Note: the PDK is modified. The flow below ran on ASAP7 with modified .lib files, in which the cells' delays, pin capacitances and power were randomly rescaled. The results are therefore not those of the original ASAP7. The other PDK files (.lef, .gds, wire RC) are unchanged.

File: src/rtl/axi_rd_pkg.sv
// Shared types and AXI read-channel attribute constants for the single-beat read master.
package axi_rd_pkg;

  typedef enum logic [1:0] {
    IDLE = 2'd0,
    ADDR = 2'd1,
    DATA = 2'd2,
    DONE = 2'd3
  } rd_state_e;

  localparam logic [2:0] AXI_SIZE_4B    = 3'b010;
  localparam logic [1:0] AXI_BURST_INCR = 2'b01;
  localparam logic [3:0] AXI_CACHE_DEF  = 4'b0011;
  localparam logic [7:0] AXI_LEN_1BEAT  = 8'd0;
  localparam logic       AXI_LOCK_NORM  = 1'b0;
  localparam logic [2:0] AXI_PROT_DEF   = 3'b000;

  function automatic logic [11:0] word_align(input logic [11:0] addr);
    return {addr[11:2], 2'b00};
  endfunction

endpackage

File: src/rtl/axi_read_fsm.sv
// Single-beat AXI4 read master: a start pulse fetches one 32-bit word and
// reports it with a one-cycle valid pulse; read_data holds until the next read.
module axi_read_fsm
  import axi_rd_pkg::*;
(
  input  logic        clk,
  input  logic        rst,
  input  logic        start,
  input  logic [11:0] read_addr,
  output logic [31:0] read_data,
  output logic        valid,
  output logic        busy,
  output logic [11:0] m_axi_araddr,
  output logic [2:0]  m_axi_arsize,
  output logic        m_axi_arvalid,
  output logic [1:0]  m_axi_arburst,
  output logic [3:0]  m_axi_arcache,
  output logic [7:0]  m_axi_arlen,
  output logic        m_axi_arlock,
  output logic [2:0]  m_axi_arprot,
  input  logic        m_axi_arready,
  input  logic [31:0] m_axi_rdata,
  input  logic        m_axi_rvalid,
  input  logic        m_axi_rlast,
  output logic        m_axi_rready
);

  rd_state_e   state_q, state_d;
  logic [11:0] araddr_q, araddr_d;
  logic        arvalid_q, arvalid_d;
  logic        rready_q, rready_d;
  logic        valid_q, valid_d;
  logic [31:0] read_data_q, read_data_d;

  // Next-state and next-output computation; handshakes only count in their own state.
  always_comb begin
    state_d     = state_q;
    araddr_d    = araddr_q;
    arvalid_d   = arvalid_q;
    rready_d    = rready_q;
    valid_d     = 1'b0;
    read_data_d = read_data_q;
    case (state_q)
      IDLE: begin
        if (start) begin
          araddr_d  = word_align(read_addr);
          arvalid_d = 1'b1;
          state_d   = ADDR;
        end else begin
          arvalid_d = 1'b0;
        end
      end
      ADDR: begin
        if (arvalid_q && m_axi_arready) begin
          arvalid_d = 1'b0;
          rready_d  = 1'b1;
          state_d   = DATA;
        end else begin
          arvalid_d = 1'b1;
        end
      end
      DATA: begin
        // First beat completes the read; rlast plays no part since arlen is zero.
        if (rready_q && m_axi_rvalid) begin
          read_data_d = m_axi_rdata;
          rready_d    = 1'b0;
          valid_d     = 1'b1;
          state_d     = DONE;
        end else begin
          rready_d = 1'b1;
        end
      end
      DONE: begin
        state_d = IDLE;
      end
      default: begin
        state_d   = IDLE;
        arvalid_d = 1'b0;
        rready_d  = 1'b0;
      end
    endcase
  end

  // State and registered outputs; reset abandons any transaction in flight.
  always_ff @(posedge clk) begin
    if (rst) begin
      state_q     <= IDLE;
      araddr_q    <= 12'h000;
      arvalid_q   <= 1'b0;
      rready_q    <= 1'b0;
      valid_q     <= 1'b0;
      read_data_q <= 32'h0000_0000;
    end else begin
      state_q     <= state_d;
      araddr_q    <= araddr_d;
      arvalid_q   <= arvalid_d;
      rready_q    <= rready_d;
      valid_q     <= valid_d;
      read_data_q <= read_data_d;
    end
  end

  assign read_data     = read_data_q;
  assign valid         = valid_q;
  assign busy          = (state_q != IDLE);
  assign m_axi_araddr  = araddr_q;
  assign m_axi_arvalid = arvalid_q;
  assign m_axi_rready  = rready_q;
  assign m_axi_arsize  = AXI_SIZE_4B;
  assign m_axi_arburst = AXI_BURST_INCR;
  assign m_axi_arcache = AXI_CACHE_DEF;
  assign m_axi_arlen   = AXI_LEN_1BEAT;
  assign m_axi_arlock  = AXI_LOCK_NORM;
  assign m_axi_arprot  = AXI_PROT_DEF;

  logic unused_ok;
  assign unused_ok = ^{m_axi_rlast, read_addr[1:0]};

endmodule

File: config.mk
export PLATFORM = asap7
export DESIGN_NAME = axi_read_fsm
export DESIGN_NICKNAME = d
export VERILOG_FILES = /design/src/rtl/axi_rd_pkg.sv /design/src/rtl/axi_read_fsm.sv
export SDC_FILE = /design/constraint.sdc
export NUM_CORES = 1
export LEC_CHECK = 0
export BC_NLDM_LIB_FILES = /design/modified/asap7sc7p5t_AO_RVT_FF_nldm_211120.lib /design/modified/asap7sc7p5t_INVBUF_RVT_FF_nldm_220122.lib /design/modified/asap7sc7p5t_OA_RVT_FF_nldm_211120.lib /design/modified/asap7sc7p5t_SIMPLE_RVT_FF_nldm_211120.lib /design/modified/asap7sc7p5t_SEQ_RVT_FF_nldm_220123.lib
export BUFFER_PORTS_ARGS = -buffer_cell BUFx2_ASAP7_75t_R
export CAP_MARGIN = 25
export CORE_AREA = 1 1 10.5 8.8
export CORNER = BC
export CTS_BUF_LIST = BUFx8_ASAP7_75t_R
export DETAILED_ROUTE_END_ITERATION = 6
export DIE_AREA = 0 0 11.5 9.8
export GPL_TIMING_DRIVEN = 0
export PLACE_DENSITY_LB_ADDON = 0.12
export SYNTH_ARGS = -nofsm -noshare
export SYNTH_HDL_FRONTEND = slang
export SYNTH_SLANG_ARGS = --single-unit
File: constraint.sdc
# times in ps, capacitances in fF
create_clock -name clk -period 300 [get_ports clk]
set_clock_uncertainty 20 [all_clocks]
set_input_delay 75 -clock clk [delete_from_list [all_inputs] [get_ports clk]]
set_output_delay 75 -clock clk [all_outputs]
set_load 1 [all_outputs]
File: asap7_excerpts/config.mk
# From asap7/config.mk (excerpt)
# The design's config.mk overrides what is set with ?=.
export DONT_USE_CELLS          = *x1p*_ASAP7* *xp*_ASAP7*
export DONT_USE_CELLS          += SDF* ICG*
export MIN_ROUTING_LAYER       ?= M2
export MIN_CLK_ROUTING_LAYER   ?= M4
export MAX_ROUTING_LAYER       ?= M7
File: asap7_excerpts/tech.lef
# From asap7/lef/asap7_tech_1x_201209.lef (excerpt)
LAYER M2
  TYPE ROUTING ;
  DIRECTION HORIZONTAL ;
  WIDTH 0.018 ;
  PITCH 0.045 0.036 ;
END M2
LAYER M3
  TYPE ROUTING ;
  DIRECTION VERTICAL ;
  PITCH 0.036 ;
  WIDTH 0.018 ;
END M3
LAYER M4
  TYPE ROUTING ;
  DIRECTION HORIZONTAL ;
  PITCH 0.048 ;
  WIDTH 0.024 ;
END M4
LAYER M5
  TYPE ROUTING ;
  DIRECTION VERTICAL ;
  PITCH 0.048 ;
  WIDTH 0.024 ;
END M5
LAYER M6
  TYPE ROUTING ;
  DIRECTION HORIZONTAL ;
  PITCH 0.064 ;
  WIDTH 0.032 ;
END M6
LAYER M7
  TYPE ROUTING ;
  DIRECTION VERTICAL ;
  PITCH 0.064 ;
  WIDTH 0.032 ;
  TYPE ROUTING ;
  DIRECTION VERTICAL ;
END M7
# From asap7/lef/asap7sc7p5t_28_R_1x_220121a.lef (excerpt)
SITE asap7sc7p5t
  CLASS CORE ;
  SIZE 0.054 BY 0.270 ;
END asap7sc7p5t
File: asap7_excerpts/setRC.tcl
# From asap7/setRC.tcl (excerpt)
# kohm/um and fF/um, for estimates until the routed wires are extracted.
set_layer_rc -layer M2 -resistance 4.62311E-02 -capacitance 1.84542E-01
set_layer_rc -layer M3 -resistance 3.63251E-02 -capacitance 1.53955E-01
set_layer_rc -layer M4 -resistance 2.03083E-02 -capacitance 1.89434E-01
set_layer_rc -layer M5 -resistance 1.93005E-02 -capacitance 1.71593E-01
set_layer_rc -layer M6 -resistance 1.18619E-02 -capacitance 1.76146E-01
set_layer_rc -layer M7 -resistance 1.25311E-02 -capacitance 1.47030E-01
set_wire_rc -signal -resistance 3.23151E-02 -capacitance 1.73323E-01
set_wire_rc -clock -resistance 5.13971E-02 -capacitance 1.44549E-01
File: asap7_excerpts/modified/cells.lib
/* modified .lib: these are not the original PDK's values */
/* An excerpt, not the whole library; the values are the modified ones that the flow read. Cells:
   for some kinds of gate, the type with the most instances after synthesis (run 1). Some cells of
   the worst setup path after layout (run 1) are included. Some of that path's arcs have their delay
   table, with only the index points near the path's slews and loads. Further tables are examples,
   with their first few index points only. All files have the units and conditions of the first.
   Everything else is left out. */
/* /design/modified/asap7sc7p5t_AO_RVT_FF_nldm_211120.lib (modified) */
library (asap7sc7p5t_AO_RVT_FF_nldm_211120) {
  delay_model : table_lookup;
  capacitive_load_unit (1,ff);
  leakage_power_unit : "1pW";
  time_unit : "1ps";
  voltage_unit : "1V";
  nom_voltage : 0.77;
  lu_table_template (delay_template_7x7_x1) {
    variable_1 : input_net_transition;
    variable_2 : total_output_net_capacitance;
  }
  cell (AO22x1_ASAP7_75t_R) {
    area : 0.13122;
    leakage_power () {
      value : 53.9082;
    }
    pin (Y) {
      direction : output;
      function : "(A1 * A2) + (B1 * B2)";
      max_capacitance : 46.08;
      timing () {
        related_pin : "A1";
        timing_sense : positive_unate;
        timing_type : combinational;
        cell_rise (delay_template_7x7_x1) {
          index_1 ("5, 10");
          index_2 ("0.72, 1.44");
          values ( \
            "8.84156, 10.2554", \
            "9.38941, 10.8014" \
          );
        }
      }
    }
    pin (A1) {
      direction : input;
      capacitance : 0.34455;
    }
    pin (A2) {
      direction : input;
      capacitance : 0.374407;
    }
    pin (B1) {
      direction : input;
      capacitance : 0.364773;
    }
    pin (B2) {
      direction : input;
      capacitance : 0.386887;
    }
  }
}
/* /design/modified/asap7sc7p5t_INVBUF_RVT_FF_nldm_220122.lib (modified) */
library (asap7sc7p5t_INVBUF_RVT_FF_nldm_211120) {
  lu_table_template (delay_template_7x7_x1) {
    variable_1 : input_net_transition;
    variable_2 : total_output_net_capacitance;
  }
  cell (BUFx2_ASAP7_75t_R) {
    area : 0.0729;
    leakage_power () {
      value : 65.2339;
    }
    pin (Y) {
      direction : output;
      function : "A";
      max_capacitance : 92.16;
      timing () {
        related_pin : "A";
        timing_sense : positive_unate;
        timing_type : combinational;
        cell_rise (delay_template_7x7_x1) {
          index_1 ("5, 10, 20");
          index_2 ("1.44, 2.88");
          values ( \
            "11.1647, 13.1768", \
            "12.5062, 14.5133", \
            "14.8837, 16.8782" \
          );
        }
      }
    }
    pin (A) {
      direction : input;
      capacitance : 0.427011;
    }
  }
  cell (BUFx3_ASAP7_75t_R) {
    area : 0.08748;
    pin (Y) {
      direction : output;
      function : "A";
      max_capacitance : 92.16;
      timing () {
        related_pin : "A";
        timing_sense : positive_unate;
        timing_type : combinational;
        cell_fall (delay_template_7x7_x1) {
          index_1 ("10, 20, 40");
          index_2 ("2.88, 5.76, 11.52");
          values ( \
            "13.3987, 15.756, 19.9317", \
            "16.0787, 18.4405, 22.6273", \
            "20.1783, 22.6449, 26.9141" \
          );
        }
      }
    }
    pin (A) {
      direction : input;
      capacitance : 0.5132;
    }
  }
  cell (BUFx4f_ASAP7_75t_R) {
    area : 0.11664;
    pin (Y) {
      direction : output;
      function : "A";
      max_capacitance : 184.32;
      timing () {
        related_pin : "A";
        timing_sense : positive_unate;
        timing_type : combinational;
        cell_fall (delay_template_7x7_x1) {
          index_1 ("5, 10, 20, 40");
          index_2 ("5.76, 11.52, 23.04");
          values ( \
            "13.0554, 16.3393, 22.3948", \
            "14.5271, 17.8049, 23.8724", \
            "17.1515, 20.4424, 26.4744", \
            "21.2492, 24.6385, 30.7977" \
          );
        }
      }
    }
    pin (A) {
      direction : input;
      capacitance : 0.806563;
    }
  }
  cell (INVx1_ASAP7_75t_R) {
    area : 0.04374;
    leakage_power () {
      value : 28.3761;
    }
    pin (Y) {
      direction : output;
      function : "!A";
      max_capacitance : 46.08;
      timing () {
        related_pin : "A";
        timing_sense : negative_unate;
        timing_type : combinational;
        cell_rise (delay_template_7x7_x1) {
          index_1 ("5, 10, 20");
          index_2 ("0.72, 1.44, 2.88");
          values ( \
            "4.53029, 6.25288, 9.62597", \
            "5.8195, 7.71972, 11.0776", \
            "7.64398, 10.168, 14.1454" \
          );
        }
      }
    }
    pin (A) {
      direction : input;
      capacitance : 0.50595;
    }
  }
}
/* /design/modified/asap7sc7p5t_OA_RVT_FF_nldm_211120.lib (modified) */
library (asap7sc7p5t_OA_RVT_FF_nldm_211120) {
  lu_table_template (delay_template_7x7_x1) {
    variable_1 : input_net_transition;
    variable_2 : total_output_net_capacitance;
  }
  power_lut_template (power_template_7x7_x1) {
    variable_1 : input_transition_time;
    variable_2 : total_output_net_capacitance;
  }
  cell (OA211x2_ASAP7_75t_R) {
    area : 0.11664;
    leakage_power () {
      value : 87.896;
    }
    pin (Y) {
      direction : output;
      function : "(A1 * B * C) + (A2 * B * C)";
      max_capacitance : 92.16;
      timing () {
        related_pin : "A1";
        timing_sense : positive_unate;
        timing_type : combinational;
        cell_rise (delay_template_7x7_x1) {
          index_1 ("5, 10, 20");
          index_2 ("1.44, 2.88");
          values ( \
            "17.0359, 19.5743", \
            "18.2853, 20.7394", \
            "20.6906, 23.2044" \
          );
        }
      }
      internal_power () {
        related_pin : "C";
        when : "(!A1 * A2 * B)";
        rise_power (power_template_7x7_x1) {
          index_1 ("5, 10");
          index_2 ("1.44, 2.88, 5.76");
          values ( \
            "0.210428, 0.215929, 0.224396", \
            "0.208476, 0.213791, 0.222331" \
          );
        }
      }
    }
    pin (A1) {
      direction : input;
      capacitance : 0.497873;
    }
    pin (A2) {
      direction : input;
      capacitance : 0.524785;
    }
    pin (B) {
      direction : input;
      capacitance : 0.402056;
    }
    pin (C) {
      direction : input;
      capacitance : 0.41148;
    }
  }
}
/* /design/modified/asap7sc7p5t_SIMPLE_RVT_FF_nldm_211120.lib (modified) */
library (asap7sc7p5t_SIMPLE_RVT_FF_nldm_250407) {
  lu_table_template (delay_template_7x7) {
    variable_1 : input_net_transition;
    variable_2 : total_output_net_capacitance;
  }
  power_lut_template (power_template_7x7) {
    variable_1 : input_transition_time;
    variable_2 : total_output_net_capacitance;
  }
  cell (AND4x2_ASAP7_75t_R) {
    area : 0.11664;
    cell_leakage_power : 103.159;
    leakage_power () {
      value : 103.159;
    }
    pin (Y) {
      direction : output;
      function : "(A * B * C * D)";
      max_capacitance : 92.16;
      timing () {
        related_pin : "A";
        timing_sense : positive_unate;
        timing_type : combinational;
        cell_rise (delay_template_7x7) {
          index_1 ("5, 10, 20");
          index_2 ("1.44, 2.88, 5.76");
          values ( \
            "17.8817, 20.3387, 24.3327", \
            "18.7638, 21.2181, 25.2123", \
            "20.7415, 23.191, 27.1784" \
          );
        }
      }
    }
    pin (A) {
      direction : input;
      capacitance : 0.597732;
    }
    pin (B) {
      direction : input;
      capacitance : 0.558414;
    }
    pin (C) {
      direction : input;
      capacitance : 0.556344;
    }
    pin (D) {
      direction : input;
      capacitance : 0.572479;
    }
  }
  cell (NAND2x1_ASAP7_75t_R) {
    area : 0.08748;
    cell_leakage_power : 81.0553;
    leakage_power () {
      value : 81.0553;
    }
    pin (Y) {
      direction : output;
      function : "(!A) + (!B)";
      max_capacitance : 46.08;
      timing () {
        related_pin : "A";
        timing_sense : negative_unate;
        timing_type : combinational;
        cell_rise (delay_template_7x7) {
          index_1 ("5, 10, 20, 40");
          index_2 ("0.72, 1.44, 2.88");
          values ( \
            "6.4366, 8.09848, 11.3289", \
            "7.797, 9.46881, 12.7212", \
            "10.2043, 12.1934, 15.5741", \
            "13.6888, 16.2453, 20.6502" \
          );
        }
      }
    }
    pin (A) {
      direction : input;
      capacitance : 1.08977;
    }
    pin (B) {
      direction : input;
      capacitance : 1.09136;
    }
  }
  cell (OR5x1_ASAP7_75t_R) {
    area : 0.11664;
    cell_leakage_power : 41.1412;
    leakage_power () {
      value : 41.1412;
    }
    pin (Y) {
      direction : output;
      function : "(A) + (B) + (C) + (D) + (E)";
      max_capacitance : 46.08;
      timing () {
        related_pin : "A";
        timing_sense : positive_unate;
        timing_type : combinational;
        cell_rise (delay_template_7x7) {
          index_1 ("5, 10, 20");
          index_2 ("0.72, 1.44");
          values ( \
            "10.2188, 12.0445", \
            "11.5137, 13.3392", \
            "13.6557, 15.5007" \
          );
        }
      }
      internal_power () {
        related_pin : "E";
        rise_power (power_template_7x7) {
          index_1 ("5, 10, 20");
          index_2 ("0.72, 1.44, 2.88");
          values ( \
            "0.22632, 0.232661, 0.239602", \
            "0.227007, 0.232976, 0.24015", \
            "0.224543, 0.228956, 0.235397" \
          );
        }
      }
    }
    pin (A) {
      direction : input;
      capacitance : 0.595707;
    }
    pin (B) {
      direction : input;
      capacitance : 0.548602;
    }
    pin (C) {
      direction : input;
      capacitance : 0.546498;
    }
    pin (D) {
      direction : input;
      capacitance : 0.546924;
    }
    pin (E) {
      direction : input;
      capacitance : 0.589731;
    }
  }
  cell (TIEHIx1_ASAP7_75t_R) {
    area : 0.04374;
    cell_leakage_power : 0.657283;
    leakage_power () {
      value : 0.657283;
    }
    pin (H) {
      direction : output;
      function : "1";
    }
  }
}
/* /design/modified/asap7sc7p5t_SEQ_RVT_FF_nldm_220123.lib (modified) */
library (asap7sc7p5t_SEQ_RVT_FF_nldm_220123) {
  lu_table_template (delay_template_7x7) {
    variable_1 : input_net_transition;
    variable_2 : total_output_net_capacitance;
  }
  power_lut_template (passive_power_template_7x1) {
    variable_1 : input_transition_time;
  }
  cell (DFFHQNx1_ASAP7_75t_R) {
    area : 0.2916;
    leakage_power () {
      value : 105.489;
    }
    pin (QN) {
      direction : output;
      function : "IQN";
      max_capacitance : 46.08;
      timing () {
        related_pin : "CLK";
        timing_sense : non_unate;
        timing_type : rising_edge;
        cell_fall (delay_template_7x7) {
          index_1 ("10, 20");
          index_2 ("0.72, 1.44");
          values ( \
            "26.6593, 29.4805", \
            "28.8042, 31.6261" \
          );
        }
      }
    }
    pin (CLK) {
      direction : input;
      capacitance : 0.50635;
      internal_power () {
        when : "(!D * !QN)";
        fall_power (passive_power_template_7x1) {
          index_1 ("5, 10");
          values ( \
            "0.547454, 0.543034" \
          );
        }
      }
    }
    pin (D) {
      direction : input;
      capacitance : 0.602709;
    }
    ff (IQN,IQNN) {
      clocked_on : "CLK";
      next_state : "!D";
    }
  }
}
(results with the modified .lib)
Use of the excerpt's cells after synthesis (run 1)
{ "synth_cell_usage": {"columns": ["lib_cell", "n", "area_um2"], "rows": [
  ["DFFHQNx1", 47, 13.705],
  ["INVx1", 47, 2.056],
  ["OA211x2", 44, 5.132],
  ["BUFx2", 35, 2.552],
  ["OR5x1", 32, 3.732],
  ["NAND2x1", 11, 0.962],
  ["BUFx3", 9, 0.787],
  ["AND4x2", 2, 0.233],
  ["AO22x1", 1, 0.131],
  ["BUFx4f", 1, 0.117],
  ["TIEHIx1", 1, 0.044],
  ["other types (13)", 16, 2.114],
  ["total", 246, 31.566]
]} }

Worst setup path after layout (run 1), arc by arc
With extracted wires. A load is pins plus wire; the timer also models wire resistance, so a delay can differ from the table's value at that load.
{ "layout_launch": {"path_kind": "reg2out", "launch_clk_at_ps": 31.1} }
{ "layout_path_arcs": {"columns": ["lib_cell", "pins", "edges", "wire_delay_in_ps", "in_slew_ps", "fanout", "output_load_fF", "arc_delay_ps", "out_arrival_ps"], "rows": [
  ["DFFHQNx1", "CLK -> QN", "rise -> fall", 0.0, 11.1, 2, 1.42, 29.6, 60.7],
  ["BUFx4f", "A -> Y", "fall -> fall", 0.0, 13.5, 10, 7.43, 16.1, 76.8],
  ["BUFx3", "A -> Y", "fall -> fall", 0.4, 11.7, 10, 7.71, 17.0, 94.3],
  ["NAND2x1", "A -> Y", "fall -> rise", 0.9, 15.3, 1, 0.51, 8.5, 103.7],
  ["BUFx2", "A -> Y", "rise -> rise", 0.0, 8.6, 1, 1.19, 11.7, 115.4]
]} }
{ "layout_capture": {"arrival_time_ps": 115.6, "required_ps": 205.0, "setup_slack_ps": 89.4} }

(results with the modified .lib)
==> flow_metrics.tcl, run 1 <==
set metrics [dict create \
    place_congestion 0.5325 \
    finalWorstSetupSlack_ps 89.45 \
    status "finished, final reports clean" \
    final_nets 416 \
    cp_slowest_cell "DFFHQNx1" \
    vias_per_cell 6.208 \
    path_class "reg2out" \
    p_clk_share_pct 35.8 \
    synth_top_area_share_pct 43.42 \
    hold_buffers 0 \
    ys_types 24 \
    place_ws_ps 109.6 \
    overflow 0 \
    dieArea_um2 112.7 \
    syn_inst 246 \
    synth_area_leaders "DFFHQNx1 (43%), OA211x2 (16%), OR5x1 (12%)" \
    clk_path_buf_depth 2 \
    worst-path-buf-inv 3 \
    synth.cell_area_um2 31.57 \
    p_comb_share_pct 18.5 \
    drive_gt1_share_pct 54.50 \
    setup_tns_ps 0 \
    slew_viol_final 0 \
    multiInputGateArea_um2 11.04 \
    p_leak_nw 20.70 \
    fin_cells 423 \
    cts.sinks 47 \
    grt_pass1_vias 2429 \
    wl_m2_um 285 \
    vdd_drop_max_mv 2.907 \
    cts_root_buffer "BUFx8" \
    ff_latch_area_um2 13.71 \
    p_int_uw 298.4 \
    crit_fanout 10 \
    synthSimpleGateAreaFrac_pct 17.32 \
    detail_route.wl_per_cell_um 1.674 \
    cts_resized 0 \
    cp.arrival_ps 116 \
    post-cts-setup-buffers 0 \
    max_slew_margin_pct 91.50 \
    firstDrtPassIters 4 \
    crit_path_end_kind "primary output" \
    ys_seq_area_share_pct 43.42 \
    die_w_um 11.50 \
    numCtsBuffers 5 \
    dpl.hpwl_um 555 \
    htreeDepth 2 \
    vias 2626 \
    route.detailed.drc 0 \
    setup_viol 0 \
    die-height_um 9.800 \
    dp_cells 415 \
    start_kind "flop" \
    m3_length_um 284 \
    min_path_type "reg2reg" \
    path_clk_slew_ps 11 \
    ant_nets 0 \
    m4WireLength_um 82 \
    period_needed_ps 210.6 \
    grt_max_degree 14 \
    synth_compound_area_share_pct 17.64 \
    track_usage_pct 7.497 \
    synth_seq_cells 47 \
    yosys.area.top_type "DFFHQNx1" \
    drt-initial-drc-count 38 \
    synth_xor_area_share_pct 0 \
    finalHoldViolCount 0 \
    tightestPinTransition_ps 27.20 \
    core_area_um2 71.44 \
    synth-adder-area-share_pct 0 \
    slowest_delay_ps 30 \
    start_util_pct 44.18 \
    rsz0062_at_grt "false" \
    syn_avg_cell_area_um2 0.1283 \
    drt-total-wl_um 708 \
    port_buffers 92 \
    switching_share_pct 27.18 \
    tritoncts "done" \
    seq_power_share_pct 45.7 \
    critical-path-top-delay-family "buffers and inverters" \
    crit_chain "BUFx4f > BUFx3 > NAND2x1 > BUFx2" \
    fmax_mhz 4749 \
    p_sw_uw 111.4 \
    area_delta_synth_final_pct 32.61 \
    required_ps 205 \
    ys_warn_count 1 \
    grt_first_pass_wirelength_mm 1.100 \
    antenna-diode-count 0 \
    post-route-period-util_pct 70.18 \
    total_power_uw 409.8 \
    power_density_nw_per_um2 9790 \
    pin_count 119 \
    synth_comb_area_leader "buffers and inverters" \
    rows 28 \
    clk_latency_ps 31 \
    fillers 444 \
    drv_cap 0 \
]
## registers in the layout (all words and copies together) (netlist names)
name and cells:
state_q 2, m_axi_rready 1, m_axi_araddr 10, valid 1, read_data 32, m_axi_arvalid 1
## final cells by class
type | instances | share of cell area [%]
clock buffers | 5 | 2.090
plain buffers | 49 | 10.48
multi-input cells | 98 | 26.37
well taps | 56 | 3.901
flip-flops and latches | 47 | 32.74
repair buffers | 92 | 16.02
inverters | 50 | 5.608
tie cells | 23 | 2.403
clock inverters | 3 | 0.3831
## worst paths after layout
| kind | startpoint | end | slack (ps) | cells past startpoint |
|---|---|---|---|---|
| worst max register to register | state_q[0]$_SDFFE_PP0P_ | read_data[26]$_SDFFE_PP0P_ | 163 | 4 |
| worst min register to register | read_data[23]$_SDFFE_PP0P_ | read_data[23]$_SDFFE_PP0P_ | 21 | 2 |
| worst max-delay path | state_q[1]$_SDFFE_PP0P_ | busy | 89 | 4 |
| worst min-delay path | read_data[23]$_SDFFE_PP0P_ | read_data[23]$_SDFFE_PP0P_ | 21 | 2 |
## logic make-up after synthesis
kind of cell / after synthesis
buffers and inverters: 99
AO/OA/AOI/OAI: 48
flip-flops: 47
other: 2
AND/OR/NAND/NOR: 50
## synth_stat cells (all sizes together)
cell type  number
OR3             1
OA21            1
DFFHQN         47
TIEHI           1
OA211          44
AND2            2
INV            50
AND4            2
OR5            32
TIELO           1
AO22            1
NAND3           1
NAND2          11
AO32            1
BUF            49
AO21            1
OR4             1
## routing by layer
layer | vias to the layer above | track usage (%) | part of all wire (%)
M7 | - | 0 | 0
M6 | 0 | 0 | 0
M5 | 0 | 4.188 | 7.8
M4 | 65 | 3.517 | 12
M3 | 195 | 12.14 | 40
M2 | 1314 | 17.45 | 40
M1 | 1052 | - | -
## per-stage QoR
stage	hold slack, ps	area [um^2]	utilization, %
after floorplan	22.40	32.48	-
after global placement	21.12	40.82	57.14
after detailed placement	21.02	40.82	57.14
after CTS	21.57	41.86	58.59
after global routing	22.45	41.86	58.59
final	21.25	41.86	58.59
## power groups by stage
stage                     combinational, mW  sequential (mW)  clock (mW)
after global routing                 0.0798            0.188       0.155
after CTS                            0.0756            0.188       0.150
after floorplan                      0.0518            0.192           0
final                                0.0758            0.187       0.147
after detailed placement             0.0754            0.193           0
after global placement               0.0753            0.193           0
## placed cells by master (no fill, tap or decap), drive strengths merged
cell / synthesis / layout
AO21: 1 / 1
INV: 50 / 53
OR4: 1 / 1
BUF: 49 / 146
OR3: 1 / 1
TIEHI: 1 / 4
NAND3: 1 / 1
OR5: 32 / 32
AND2: 2 / 2
AND4: 2 / 2
OA21: 1 / 1
DFFHQN: 47 / 47
OA211: 44 / 44
NAND2: 11 / 11
TIELO: 1 / 19
AO32: 1 / 1
AO22: 1 / 1
## worst min-delay path, stage by stage, from the launching register on
cell      delay, ps
DFFHQNx1         27
INVx1             5
OA211x2          18
(Power assumes the default switching activity.)
==> run 2, diff against run 1 <==
Settings changed: ABC_AREA set to 1, CORE_AREA 1 1 10.5 8.8 to 1 1 11.2 9.4, DIE_AREA 0 0 11.5 9.8 to 0 0 12.2 10.4.
Clock period 300 ps to 175 ps, I/O delays scaled along.
(results with the modified .lib)
==> run 2 against run 1 <==
  * Worst hold slack got worse by 19 ps
  * Count of clock-buffer cells in the layout did not move
  * Die area rose by 13%
  * Design area rose by 11%
  * Critical endpoint unchanged
  * Combinational power rose to 3.2 times the previous value
  * Worst setup slack got worse by 82 ps
  * Via count fell by 7.9%
  * Cell count rose by 10%
  * Total power rose by 110%
  * Sequential share of layout area fell by 3.3 points
  * Sequential cell count did not move
  * Sequential power rose by 86%
==> flow_metrics.tcl, run 2 <==
set metrics [dict create \
    dieArea_um2 126.9 \
    power_density_nw_per_um2 18130 \
    layout_common_cells "BUFx2 (120), INVx1 (63), AOI21x1 (47), DFFHQNx1 (47)" \
    port_buffers 91 \
    switching_share_pct 31.71 \
    pin_count 119 \
    fin_cells 467 \
    clk_latency_ps 32 \
    r2r-start "state_q[0]$_SDFFE_PP0P_" \
    syn_avg_cell_area_um2 0.1261 \
    crit_fanout 7 \
    synth_top_flop_cell "DFFHQNx1" \
    post-cts-setup-buffers 0 \
    slew_viol_final 0 \
    synth_top_area_share_pct 37.87 \
    hold_buffers 0 \
    setup_tns_ps 0 \
    firstDrtPassIters 2 \
    post-route-period-util_pct 95.60 \
    syn_inst 287 \
    synth_area_leaders "DFFHQNx1 (38%), AOI211x1 (16%), AOI21x1 (15%)" \
    fin_util_pct 56.58 \
    numCtsBuffers 5 \
    path_class "reg2out" \
    detail_route.wl_per_cell_um 1.400 \
    vias 2419 \
    vdd_drop_max_mv 6.104 \
    max_slew_margin_pct 88.66 \
    htreeDepth 2 \
    ff2ff_setup_slack_ps 49 \
    synth_common_cells "INVx1 (61), AOI21x1 (47), DFFHQNx1 (47)" \
    fillers 493 \
    ys_types 22 \
    grt_max_degree 14 \
    hold_slack_ps 2.044 \
    finalHoldViolCount 0 \
    largest_reg_flops 32 \
    cp.depth 4 \
    wl_m2_um 244 \
    synth.cell_area_um2 36.19 \
    seq_power_share_pct 41.3 \
    final_common_cell "BUFx2" \
    m3_length_um 285 \
    place_ws_ps 38.31 \
    period_needed_ps 167.3 \
    grt_first_pass_wirelength_mm 1.063 \
    drive_gt1_share_pct 43.49 \
    rows 30 \
    p_comb_share_pct 28.8 \
    reg2reg_to "read_data[25]$_SDFFE_PP0P_" \
    slowest_delay_ps 32 \
    cts_resized 0 \
    tritoncts "done" \
    grt_pass1_vias 2466 \
    cts_root_buffer "BUFx8" \
    cts.sinks 47 \
    drt-total-wl_um 654 \
    core_area_um2 82.23 \
    critPathCapture "busy" \
    p_leak_nw 20.58 \
    critical-path-top-delay-family "flip-flops" \
    worst-path-buf-inv 3 \
    synth_seq_cells 47 \
    ys_warn_count 1 \
    start_kind "flop" \
    tightestPinTransition_ps 36.29 \
    start_util_pct 44.01 \
    critPathLaunch "state_q[0]$_SDFFE_PP0P_" \
    final_nets 456 \
    p_sw_uw 267.5 \
    track_usage_pct 6.540 \
    vias_per_cell 5.180 \
    async_flop_share_pct 0 \
    required_ps 111 \
    area_delta_synth_final_pct 28.56 \
    antenna-diode-count 0 \
    setup_viol 0 \
    ys_seq_area_share_pct 37.87 \
    dp_cells 459 \
    drt-initial-drc-count 38 \
    p_int_uw 575.9 \
    reg2reg_depth 6 \
    overflow 0 \
    crit_chain "BUFx12f > AND2x2 > INVx1 > BUFx2" \
    m4WireLength_um 65 \
    drv_cap 0 \
    place_congestion 0.5170 \
    die_w_um 12.20 \
    dpl.hpwl_um 525.7 \
    die-height_um 10.40 \
    finalWorstSetupSlack_ps 7.700 \
    cp_slowest_cell "DFFHQNx1" \
    fmax_mhz 5977 \
    min_path_type "in2reg" \
    ant_nets 0 \
    cp.arrival_ps 104 \
    p_clk_share_pct 29.9 \
    crit_path_end_kind "primary output" \
    clk_path_buf_depth 2 \
    status "finished, final reports clean" \
    top_layer "M5" \
    rsz0062_at_grt "false" \
    path_clk_slew_ps 12 \
    route.detailed.drc 0 \
    synth_most_common_cell "INVx1" \
    yosys.area.top_type "DFFHQNx1" \
]
[run 2: cell types whose count changed after synthesis, moves of 9 or more]
cell	previous run	this run
OR5x1	32	0
NAND2x1	11	1
INVx1	47	61
AO21x1	1	11
AOI21x1	0	47
INVx2	1	33
BUFx3	9	0
OA211x2	44	0
AOI211x1	0	33
[run 2: cells by family (layout without fill, tap and decap cells)]
| kind of cell | count (synthesis) | count (layout) | share of synthesized area, % |
|---|---|---|---|
| buf+inv | 136 | 235 | 24.62 |
| compound gates | 93 | 93 | 34.45 |
| flops | 47 | 47 | 37.87 |
| simple gates | 9 | 9 | 2.820 |
| other cells | 2 | 23 | 0.2417 |
[run 2: worst min-delay path by stage]
stage | start | endpoint | slack (ps) | cells after the start
final | m_axi_rdata[5] | read_data[5]$_SDFFE_PP0P_ | 2 | 3
after detailed placement | m_axi_araddr[10]$_SDFFE_PP0P_ | m_axi_araddr[10]$_SDFFE_PP0P_ | 5 | 1
after CTS | m_axi_rdata[8] | read_data[8]$_SDFFE_PP0P_ | 2 | 3
after global placement | m_axi_araddr[7]$_SDFFE_PP0P_ | m_axi_araddr[7]$_SDFFE_PP0P_ | 4 | 1
after floorplan | m_axi_araddr[11]$_SDFFE_PP0P_ | m_axi_araddr[11]$_SDFFE_PP0P_ | 4 | 1
after global routing | m_axi_rdata[1] | read_data[1]$_SDFFE_PP0P_ | 2 | 3
[run 2: routing by layer]
| layer | vias to the layer above | global-route usage [%] |
|---|---|---|
| M1 | 1066 | - |
| M2 | 1148 | 13.26 |
| M3 | 132 | 11.98 |
| M4 | 73 | 3.446 |
| M5 | 0 | 3.671 |
| M6 | 0 | 0 |
| M7 | - | 0 |
[run 2: metrics by stage]
| step | total power, mW | area [um^2] |
|---|---|---|
| after floorplan | 0.5414 | 37.11 |
| after global placement | 0.6012 | 45.49 |
| after detailed placement | 0.6026 | 45.49 |
| after CTS | 0.8527 | 46.52 |
| after global routing | 0.8776 | 46.52 |
| final | 0.8434 | 46.52 |
[run 2: area by class of cell]
cell class                      count  area (um^2)  share of cell area, %
Multi-Input combinational cell    102        13.49                  28.99
Clock buffer                        5       0.8748                  1.880
Timing Repair Buffer               91        6.634                  14.26
Tap cell                           60        1.750                  3.761
Inverter                           96        4.811                  10.34
Tie cell                           23        1.006                  2.162
Clock inverter                      3       0.1604                 0.3447
Buffer                             40        4.097                  8.806
Sequential cell                    47        13.71                  29.46
[run 2: worst reg2reg max path: stages, from the launching register on]
cell and delay, ps:
DFFHQNx1 32, BUFx12f 14, INVx8 6, NOR2x2 18, BUFx12f 19, AOI21x1 6
AOI211x1 5
[run 2: power by group through the flow]
stage / combinational (mW) / sequential [mW] / clock (mW)
2_1_floorplan: 0.185 / 0.357 / 0
3_3_place_gp: 0.244 / 0.357 / 0
3_5_place_dp: 0.245 / 0.358 / 0
4_1_cts: 0.246 / 0.348 / 0.259
5_1_grt: 0.258 / 0.349 / 0.270
6_report: 0.243 / 0.348 / 0.252
==> run 3, diff against run 2 <==
Settings changed: CORE_AREA 1 1 11.2 9.4 to 1 1 11.1 9.3, DIE_AREA 0 0 12.2 10.4 to 0 0 12.1 10.3.
(results with the modified .lib)
==> run 3 against run 2 <==
  * Critical path type unchanged
  * Non-clock buffer count is the same
  * Design area stayed put
  * Count of clock-buffer cells in the layout unchanged
  * Clock power is essentially flat
==> flow_metrics.tcl, run 3 (same netlist as run 2, synthesis figures left out) <==
set metrics [dict create \
    status "finished, final reports clean" \
    setup_viol 0 \
    firstDrtPassIters 2 \
    rsz0062_at_grt "false" \
    ant_nets 0 \
    vdd_drop_max_mv 6.226 \
    wl_m2_um 254 \
    clk_latency_ps 31 \
    grt_max_degree 14 \
    clk_path_buf_depth 2 \
    layout_common_cells "BUFx2 (120), INVx1 (62), AOI21x1 (47), DFFHQNx1 (47), INVx2 (35)" \
    area_delta_synth_final_pct 28.56 \
    required_ps 111 \
    fmax_mhz 5977 \
    rows 30 \
    hold_buffers 0 \
    antenna-diode-count 0 \
    vias_per_cell 5.293 \
    grt_pass1_vias 2593 \
    tritoncts "done" \
    port_buffers 91 \
    cts_root_buffer "BUFx8" \
    top_layer "M5" \
    grt_first_pass_wirelength_mm 1.108 \
    pin_count 119 \
    htreeDepth 2 \
    dp_cells 459 \
    post-route-period-util_pct 95.60 \
    setup_tns_ps 0 \
    die_w_um 12.10 \
    post-cts-setup-buffers 0 \
    period_needed_ps 167.3 \
    dpl.hpwl_um 526.5 \
    path_class "reg2out" \
    max_slew_margin_pct 88.68 \
    p_leak_nw 20.58 \
    overflow 0 \
    path_clk_slew_ps 11 \
    route.detailed.drc 0 \
    m3_length_um 291 \
    power_density_nw_per_um2 18120 \
    fin_cells 467 \
    cp.arrival_ps 104 \
    drv_cap 0 \
    start_kind "flop" \
    m4WireLength_um 60 \
    cts.sinks 47 \
    cts_resized 0 \
    finalHoldViolCount 0 \
    track_usage_pct 6.795 \
    tightestPinTransition_ps 36.24 \
    drt-total-wl_um 661 \
    dieArea_um2 124.6 \
    final_nets 456 \
    crit_fanout 7 \
    place_congestion 0.5082 \
    min_path_type "in2reg" \
    die-height_um 10.30 \
    drive_gt1_share_pct 43.73 \
    final_common_cell "BUFx2" \
    fillers 495 \
    largest_reg_flops 32 \
    drt-initial-drc-count 40 \
    crit_path_end_kind "primary output" \
    vias 2472 \
    numCtsBuffers 5 \
    detail_route.wl_per_cell_um 1.415 \
    slew_viol_final 0 \
    core_area_um2 81.36 \
    start_util_pct 44.48 \
]
## run 3: per-layer routing
metal  global-route usage, %  vias up
M1                         -     1066
M2                     14.11     1188
M3                     12.37      144
M4                     3.426       74
M5                     3.647        0
M6                         0        0
M7                         0        -
## run 3: path summary, 6_finish.rpt
check                                     from  slack, ps  depth (start not counted)                      endpoint
setup / recovery       state_q[0]$_SDFFE_PP0P_          8                          4                          busy
setup reg to reg       state_q[0]$_SDFFE_PP0P_         48                          6    read_data[13]$_SDFFE_PP0P_
hold reg to reg   m_axi_araddr[8]$_SDFFE_PP0P_          5                          1  m_axi_araddr[8]$_SDFFE_PP0P_
hold / removal                  m_axi_rdata[1]          3                          3     read_data[1]$_SDFFE_PP0P_
## run 3: area by class of cell
cell class / count / area [um^2] / area share, %
plain buffers: 40 / 4.097 / 8.806
clock buffers: 5 / 0.8748 / 1.880
clock inverters: 3 / 0.1604 / 0.3447
inverters: 96 / 4.811 / 10.34
multi-input cells: 102 / 13.49 / 28.99
flip-flops and latches: 47 / 13.71 / 29.46
well taps: 60 / 1.750 / 3.761
tie cells: 23 / 1.006 / 2.162
repair buffers: 91 / 6.634 / 14.26
## run 3: worst max-delay path: stages (launching register included)
cell and delay, ps:
DFFHQNx1 32, BUFx12f 14, AND2x2 11, INVx1 4
BUFx2 11
## run 3: report_power, final
| part | total, mW | internal [mW] | switching (mW) |
|---|---|---|---|
| sequential | 0.348 | 0.335 | 0.0131 |
| clock | 0.252 | 0.126 | 0.125 |
| combinational | 0.243 | 0.113 | 0.129 |
| total | 0.843 | 0.575 | 0.268 |
## run 3: through the flow
step	setup slack [ps]	cell area [um^2]	hold slack [ps]	util, %	total power [mW]
floorplan	49.51	37.11	4.006	-	0.5414
global placement	38.18	45.49	4.628	55.91	0.6016
detailed placement	37.64	45.49	4.766	55.91	0.6030
CTS	7.039	46.52	2.511	57.19	0.8522
global route	4.167	46.52	2.329	57.19	0.8760
finish	7.698	46.52	2.891	57.19	0.8430
